### src/rtl/calc_ctrl.sv
// Key-entry front end for the 4-bit combinational calculator: collects A, opcode
// and B over a valid/ready handshake, captures the result and hands it off downstream.
module calc_ctrl #(
    parameter int unsigned TIMEOUT = 1000,
    parameter int unsigned TW      = 16
) (
    input  logic          clk,
    input  logic          rst_n,
    input  logic          clr,
    input  logic          key_valid,
    output logic          key_ready,
    input  logic [3:0]    key_data,
    output logic [3:0]    calc_a,
    output logic [3:0]    calc_b,
    output logic [2:0]    calc_s,
    input  logic [4:0]    calc_y,
    output logic          res_valid,
    input  logic          res_ready,
    output logic [4:0]    res_data,
    output logic          res_err,
    output logic          timeout,
    output logic [7:0]    ops_done
);

    typedef enum logic [2:0] {
        IDLE    = 3'd0,
        WAIT_OP = 3'd1,
        WAIT_B  = 3'd2,
        EXEC    = 3'd3,
        RESULT  = 3'd4
    } state_t;

    localparam logic [TW-1:0] TIMER_LAST = (TIMEOUT == 0) ? '0 : TW'(TIMEOUT - 1);

    state_t        state_reg;
    state_t        state_next;
    logic [TW-1:0] timer_reg;
    logic [TW-1:0] timer_next;

    logic [3:0]    calc_a_reg;
    logic [3:0]    calc_b_reg;
    logic [2:0]    calc_s_reg;
    logic [4:0]    res_data_reg;
    logic          res_err_reg;
    logic          res_valid_reg;
    logic          timeout_reg;
    logic [7:0]    ops_done_reg;

    logic          transfer;
    logic          in_wait;
    logic          timeout_hit;
    logic          res_take;

    assign transfer    = key_valid && key_ready;
    assign in_wait     = (state_reg == WAIT_OP) || (state_reg == WAIT_B);
    assign timeout_hit = (TIMEOUT != 0) && in_wait && !transfer && (timer_reg == TIMER_LAST);
    // The hand-off completes only once the result is actually being presented.
    assign res_take    = (state_reg == RESULT) && res_valid_reg && res_ready;

    // State register
    always_ff @(posedge clk or negedge rst_n) begin
        if (!rst_n) begin
            state_reg <= IDLE;
        end else begin
            state_reg <= state_next;
        end
    end

    // Next-state and timer logic
    always_comb begin
        state_next = state_reg;
        timer_next = '0;
        if (clr) begin
            state_next = IDLE;
        end else begin
            case (state_reg)
                IDLE: begin
                    if (transfer) state_next = WAIT_OP;
                end
                WAIT_OP: begin
                    if (transfer)         state_next = WAIT_B;
                    else if (timeout_hit) state_next = IDLE;
                end
                WAIT_B: begin
                    if (transfer)         state_next = EXEC;
                    else if (timeout_hit) state_next = IDLE;
                end
                EXEC: begin
                    state_next = RESULT;
                end
                RESULT: begin
                    if (res_take) state_next = IDLE;
                end
                default: begin
                    state_next = IDLE;
                end
            endcase
            if (in_wait && !transfer && !timeout_hit) begin
                timer_next = timer_reg + 1'b1;
            end
        end
    end

    // Output decode: key_ready depends on state only
    always_comb begin
        key_ready = (state_reg == IDLE) || (state_reg == WAIT_OP) || (state_reg == WAIT_B);
    end

    // Datapath registers; clr leaves operands and the last result untouched
    always_ff @(posedge clk or negedge rst_n) begin
        if (!rst_n) begin
            timer_reg     <= '0;
            calc_a_reg    <= '0;
            calc_b_reg    <= '0;
            calc_s_reg    <= '0;
            res_data_reg  <= '0;
            res_err_reg   <= 1'b0;
            res_valid_reg <= 1'b0;
            timeout_reg   <= 1'b0;
            ops_done_reg  <= '0;
        end else begin
            timer_reg     <= timer_next;
            // Valid trails RESULT entry by one cycle and drops on the hand-off edge.
            res_valid_reg <= !clr && (state_reg == RESULT) && !res_take;
            timeout_reg   <= !clr && timeout_hit;
            if (!clr) begin
                if (transfer && (state_reg == IDLE))    calc_a_reg <= key_data;
                if (transfer && (state_reg == WAIT_OP)) calc_s_reg <= key_data[2:0];
                if (transfer && (state_reg == WAIT_B))  calc_b_reg <= key_data;
                if (state_reg == EXEC) begin
                    res_data_reg <= calc_y;
                    res_err_reg  <= (calc_s_reg > 3'd5);
                end
                if (res_take) ops_done_reg <= ops_done_reg + 8'd1;
            end
        end
    end

    assign calc_a    = calc_a_reg;
    assign calc_b    = calc_b_reg;
    assign calc_s    = calc_s_reg;
    assign res_data  = res_data_reg;
    assign res_err   = res_err_reg;
    assign res_valid = res_valid_reg;
    assign timeout   = timeout_reg;
    assign ops_done  = ops_done_reg;

endmodule

### config.mk
export PLATFORM = ihp-sg13g2
export DESIGN_NAME = calc_ctrl
export DESIGN_NICKNAME = d
export VERILOG_FILES = /design/src/rtl/calc_ctrl.sv
export SDC_FILE = /design/constraint.sdc
export NUM_CORES = 1
export LEC_CHECK = 0
export ABC_AREA = 1
export BUFFER_PORTS_ARGS = -buffer_cell sg13g2_buf_2
export CAP_MARGIN = 40
export CORE_MARGIN = 20
export CORE_UTILIZATION = 56
export CTS_BUF_LIST = sg13g2_buf_2
export CTS_CLUSTER_DIAMETER = 30
export CTS_CLUSTER_SIZE = 5
export DETAILED_ROUTE_END_ITERATION = 8
export GPL_TIMING_DRIVEN = 1
export PLACE_DENSITY = 0.85
export SETUP_SLACK_MARGIN = 0.5
export SLEW_MARGIN = 20
export SYNTH_ARGS = -nofsm -noshare
export SYNTH_HDL_FRONTEND = slang
export SYNTH_SLANG_ARGS = --single-unit
### constraint.sdc
create_clock -name clk -period 1.1 [get_ports clk]
set_input_delay 0.22 -clock clk [delete_from_list [all_inputs] [get_ports clk]]
set_output_delay 0.22 -clock clk [all_outputs]
set_load 0.005 [all_outputs]
==> impl_metrics.env, run 1 <==
export IMPL_yosys_register_bits=46
export IMPL_seqCellArea_um2=2310
export IMPL_io_buffers=41
export IMPL_path_common_cell="nand2_1"
export IMPL_fin_ws_ns=-0.205
export IMPL_clk_path_buf_depth=2
export IMPL_cts_tree="done"
export IMPL_hold_ws_ns=0.129
export IMPL_syn_avg_cell_area_um2=17.4
export IMPL_fp_dieH_um=122
export IMPL_cts_buffers_inserted=9
export IMPL_grt_max_degree=9
export IMPL_final_common_cell="buf_1"
export IMPL_layout_worst_path_cycle_share_pct=119
export IMPL_num_tap_cells=0
export IMPL_crit_arrival_ns=1.45
export IMPL_synth_cells=215
export IMPL_fanout_violations=0
export IMPL_worst_setup_path_start_kind="register"
export IMPL_diodes=0
export IMPL_reg2reg_slack_ns=-0.20
export IMPL_clkTransAtPathRegs_ns=0.08
export IMPL_synth_cell_type_count=25
export IMPL_gp_congestion=0.463
export IMPL_endpoint_kind="register"
export IMPL_skew_ns=0.0147
export IMPL_first_pass_iters=4
export IMPL_cts_hold_buf=0
export IMPL_initial_core_util_pct=60.9
export IMPL_drtIter0Drc=254
export IMPL_die_area_um2=14800
export IMPL_cp_depth=9
export IMPL_worstPathMaxFanout=4
export IMPL_fillCellCount=115
export IMPL_rsz0062_at_grt="true"
export IMPL_slowest_stage="dfrbpq_2"
export IMPL_power_density_nw_per_um2=833
export IMPL_r2r_cells=9
export IMPL_htree_levels=3
export IMPL_fp_dieW_um=122
export IMPL_endpoint="calc_s[1]$_DFFE_PN0P_"
export IMPL_row_count=20
export IMPL_p_total_w=0.00475
export IMPL_reg2reg_from="timer_reg[12]$_DFF_PN0_"
export IMPL_yosysWarnings=1
export IMPL_peakVddDrop_mv=11.4
export IMPL_failed_checks="negative setup slack"
export IMPL_maxSlewHeadroom_pct=86.3
export IMPL_crit_type="register to register"
export IMPL_hold_viol_final=0
export IMPL_cts_sinks=46
export IMPL_worstMarginPinSlew_ns=0.343
export IMPL_crit_family="simple AND/OR/NAND/NOR gates"
export IMPL_p_leak_nw=90.8
export IMPL_setup_violations=23
export IMPL_synth_nets=229
export IMPL_layout_common_cells="buf_1, buf_2, dfrbpq_2, nor2_2, nor3_2"
export IMPL_antenna_found_initial=0
export IMPL_viasPerCell=6.65
export IMPL_drive_gt1_share_pct=52.0
export IMPL_syn_to_final_growth_pct=52.6
export IMPL_hp_class="primary input to register"
export IMPL_largest_register_ffs=16
export IMPL_r2r_end="calc_s[1]$_DFFE_PN0P_"
export IMPL_grt_overflow=0
export IMPL_fmax_mhz=767
export IMPL_min_delay_start="key_data[3]"
export IMPL_drc=0
export IMPL_drt_metal2_wl_mm=6.10
export IMPL_cp_num_buf_inv=1
export IMPL_slowest_delay_ns=0.22
export IMPL_fin_util_pct=93.0
export IMPL_dp_hpwl_mm=4.90
export IMPL_status="finished, violations left"
export IMPL_grt_pass1_vias=2124
export IMPL_drv_slew=0
export IMPL_core_area_um2=6130
export IMPL_multiInputGateArea_um2=1600
export IMPL_track_usage_pct=9.49
export IMPL_totalWireLength_mm=13.2
export IMPL_postRouteAntennaNets=0
export IMPL_routedWlPerCell_um=34.3
export IMPL_clock_latency_ns=0.28
export IMPL_wl_metal3_mm=5.08
export IMPL_cp_cell_sequence="inv_1 > nand2_1 > nor2_1 > nand3_1 > nor2_2 > nor2_2 > nand3_1 > nand2_1 > nand2_1"
export IMPL_wl_metal4_mm=1.88
export IMPL_seq_area_frac_synth_pct=60.3
export IMPL_synth_area_um2=3740
export IMPL_worst_ep_required_time_ns=1.24
export IMPL_cap_violations=0
export IMPL_dr_total_vias=2546
export IMPL_setup_worst_path_start="timer_reg[12]$_DFF_PN0_"
export IMPL_root_buffer="buf_2"
export IMPL_io_pins=42
export IMPL_grt_pass1_wl_mm=15.1
export IMPL_fin_crit_ns=1.30
export IMPL_finalNetCount=392
==> routing by layer <==
metal	global-route usage, %	vias to the layer above	part of all wire (%)
Metal5	0	-	0.68
Metal4	0.228	14	14
Metal3	12.1	249	39
Metal2	27.6	1221	46
Metal1	-	1062	-
==> worst min path at each step <==
stage	to	slack, ns	depth (start not counted)
2_1_floorplan	timer_reg[0]$_DFF_PN0_	0.25	1
3_3_place_gp	timer_reg[0]$_DFF_PN0_	0.26	1
3_5_place_dp	timer_reg[0]$_DFF_PN0_	0.26	1
4_1_cts	calc_b[3]$_DFFE_PN0P_	0.12	3
5_1_grt	calc_b[3]$_DFFE_PN0P_	0.11	3
6_report	calc_b[3]$_DFFE_PN0P_	0.13	3
==> layout make-up <==
type	count	share of cell area [%]
Clock buffer	14	2.23
Clock inverter	2	0.191
Inverter	26	3.18
Multi-Input combinational cell	141	28.1
Sequential cell	46	40.5
Timing Repair Buffer	154	25.7
==> cells in the mapped netlist (all sizes together) <==
master	n	area share, %
and2	1	0.24
xor2	2	0.78
dfrbpq	46	60
xnor2	4	1.6
inv	26	3.9
nand2	28	5.5
a21oi	12	2.9
nor4	2	0.87
mux2	5	2.4
nand3	7	1.7
nand4	3	0.87
buf	2	0.63
and3	2	0.68
nor2b	5	1.3
nor2	41	8.3
o21ai	4	0.97
nand2b	3	0.73
nor3	22	6.3
==> what timing repair did <==
action,in CTS,in global routing
gates resized for setup,63,47
endpoints found under the setup margin,74,74
pin swaps,27,27
setup buffers,63,25
==> power by group <==
group	switching (W)	internal, W	total (W)
registers	0.000148	0.00270	0.00285
clock network	0.000432	0.000255	0.000686
logic	0.000597	0.000620	0.00122
==> worst reg2reg max path: cells and delay by family, from the launching register on <==
family                 cells  stage delay [ns]
buffers and inverters      1             0.10
DFF                        1             0.22
and+or+nand+nor            8             0.87
==> cell families after synthesis <==
family / after synthesis / synth area share (%)
AND/OR/NAND/NOR: 114 / 26.5
flip-flops: 46 / 60.3
buffers and inverters: 28 / 4.52
AO/OA/AOI/OAI: 16 / 3.89
XOR/XNOR: 6 / 2.33
multiplexers: 5 / 2.43
==> metrics by stage <==
stage	setup WS (ns)	TNS (ns)	cell area, um2	cells
final	-0.205	-3.14	5700	383
after global routing	-0.253	-4.25	5700	383
after CTS	0.0542	0	5280	358
after detailed placement	0.0182	0	4410	279
after global placement	0.0573	0	4410	279
after floorplan	0.110	0	3890	215
Power figures use the tool's default switching activity.
==> inputs of run 2 (changes only) <==
- SKIP_LAST_GASP: unset -> 1
==> impl_metrics.env, run 2 (same netlist as run 1, synthesis figures left out) <==
export IMPL_status="finished, violations left"
export IMPL_failed_checks="negative setup slack"
export IMPL_fin_setup_tns_ns=-2.64
export IMPL_htree_levels=3
export IMPL_fmax_mhz=764
export IMPL_dp_hpwl_mm=4.90
export IMPL_placedCellCount=279
export IMPL_largest_register_ffs=16
export IMPL_clk_path_buf_depth=2
export IMPL_drc=0
export IMPL_seqCellArea_um2=2310
export IMPL_hold_viol_final=0
export IMPL_cp_cell_sequence="inv_2 > nand2_1 > nor2_1 > nand3_1 > nor2_2 > nor2_2 > nand3_1 > nand2_1 > nand2_1"
export IMPL_clkTransAtPathRegs_ns=0.11
export IMPL_fillCellCount=116
export IMPL_fin_crit_ns=1.31
export IMPL_worst_ep_required_time_ns=1.25
export IMPL_maxSlewHeadroom_pct=87.8
export IMPL_rsz0062_at_grt="true"
export IMPL_hp_class="primary input to register"
export IMPL_grt_pass1_wl_mm=15.1
export IMPL_postRouteAntennaNets=0
export IMPL_drtIter0Drc=278
export IMPL_clock_latency_ns=0.29
export IMPL_crit_family="simple AND/OR/NAND/NOR gates"
export IMPL_track_usage_pct=9.49
export IMPL_layout_common_cells="buf_1, buf_2, dfrbpq_2, nor2_2, nor3_2"
export IMPL_fp_dieW_um=122
export IMPL_cap_violations=0
export IMPL_cts_tree="done"
export IMPL_diodes=0
export IMPL_final_common_cell="buf_1"
export IMPL_antenna_found_initial=0
export IMPL_fin_cells=383
export IMPL_slowest_delay_ns=0.23
export IMPL_worst_setup_path_start_kind="register"
export IMPL_worstMarginPinSlew_ns=0.306
export IMPL_initial_core_util_pct=60.9
export IMPL_row_count=20
export IMPL_dr_total_vias=2511
export IMPL_io_buffers=41
export IMPL_gp_congestion=0.463
export IMPL_first_pass_iters=5
export IMPL_num_tap_cells=0
export IMPL_drive_gt1_share_pct=50.9
export IMPL_die_area_um2=14800
export IMPL_peakVddDrop_mv=13.0
export IMPL_endpoint_kind="register"
export IMPL_path_common_cell="nand2_1"
export IMPL_grt_pass1_vias=2124
export IMPL_cts_sinks=46
export IMPL_syn_to_final_growth_pct=50.7
export IMPL_core_area_um2=6130
export IMPL_multiInputGateArea_um2=1590
export IMPL_setup_violations=24
export IMPL_p_total_w=0.00464
export IMPL_viasPerCell=6.56
export IMPL_p_leak_nw=94.2
export IMPL_totalWireLength_mm=12.7
export IMPL_cp_num_buf_inv=1
export IMPL_worstPathMaxFanout=4
export IMPL_cts_buffers_inserted=9
export IMPL_crit_type="register to register"
export IMPL_drv_slew=0
export IMPL_grt_overflow=0
export IMPL_fp_dieH_um=122
export IMPL_power_density_nw_per_um2=824
export IMPL_layout_worst_path_cycle_share_pct=119
export IMPL_skew_ns=0.0306
export IMPL_root_buffer="buf_2"
export IMPL_cts_hold_buf=0
export IMPL_finalNetCount=392
export IMPL_fin_ws_ns=-0.209
export IMPL_slowest_stage="dfrbpq_2"
export IMPL_crit_arrival_ns=1.45
export IMPL_fanout_violations=0
export IMPL_routedWlPerCell_um=33.1
export IMPL_io_pins=42
export IMPL_grt_max_degree=9
run 2: cell count changes in the layout (fill, tap and decap cells not counted):
cell / change
buf_1: +1
a21oi_2: -2
nor2_2: -1
buf_2: +3
a21oi_1: +2
nor2_1: +1
buf_8: -4
run 2: timing repair:
action | in CTS | in global routing
setup endpoints to repair | 74 | 74
pin swaps | 27 | 25
resized for setup | 63 | 39
setup buffers | 63 | 25
run 2: worst paths after layout:
kind / start / end / slack (ns) / depth (start not counted)
max: timer_reg[11]$_DFF_PN0_ / calc_s[1]$_DFFE_PN0P_ / -0.21 / 9
min: clr / res_valid$_DFF_PN0_ / 0.14 / 2
max reg2reg: timer_reg[11]$_DFF_PN0_ / calc_s[1]$_DFFE_PN0P_ / -0.21 / 9
min reg2reg: calc_b[3]$_DFFE_PN0P_ / calc_b[3]$_DFFE_PN0P_ / 0.32 / 2
max in group asynchronous: rst_n / ops_done[2]$_DFFE_PN0P_ / 0.53 / 3
min in group asynchronous: rst_n / timer_reg[12]$_DFF_PN0_ / 0.20 / 1
run 2: layout make-up:
cell class	instances	share of cell area (%)
repair buffers	154	25.0
multi-input cells	141	28.2
inverters	26	3.22
clock buffers	14	2.26
flip-flops and latches	46	41.1
clock inverters	2	0.193
run 2: through the flow:
step / util, % / area (um2) / hold WS, ns / worst slack [ns]
after floorplan: - / 3890 / 0.246 / 0.110
after global placement: 71.9 / 4410 / 0.256 / 0.0573
after detailed placement: 71.9 / 4410 / 0.258 / 0.0182
after CTS: 86.2 / 5280 / 0.121 / 0.0542
after global routing: 91.8 / 5630 / 0.105 / -0.265
final: 91.8 / 5630 / 0.138 / -0.209
run 2: routing by layer:
metal	vias to the layer above	GRT usage (%)	routed length, um
Metal1	1062	-	-
Metal4	6	0.228	1830
Metal5	-	0	34
Metal2	1185	27.6	5950
Metal3	258	12.1	4860
run 2: power by group:
part,internal (W),switching [W]
clock network,0.000255,0.000447
logic,0.000545,0.000559
registers,0.00270,0.000136
total,0.00350,0.00114
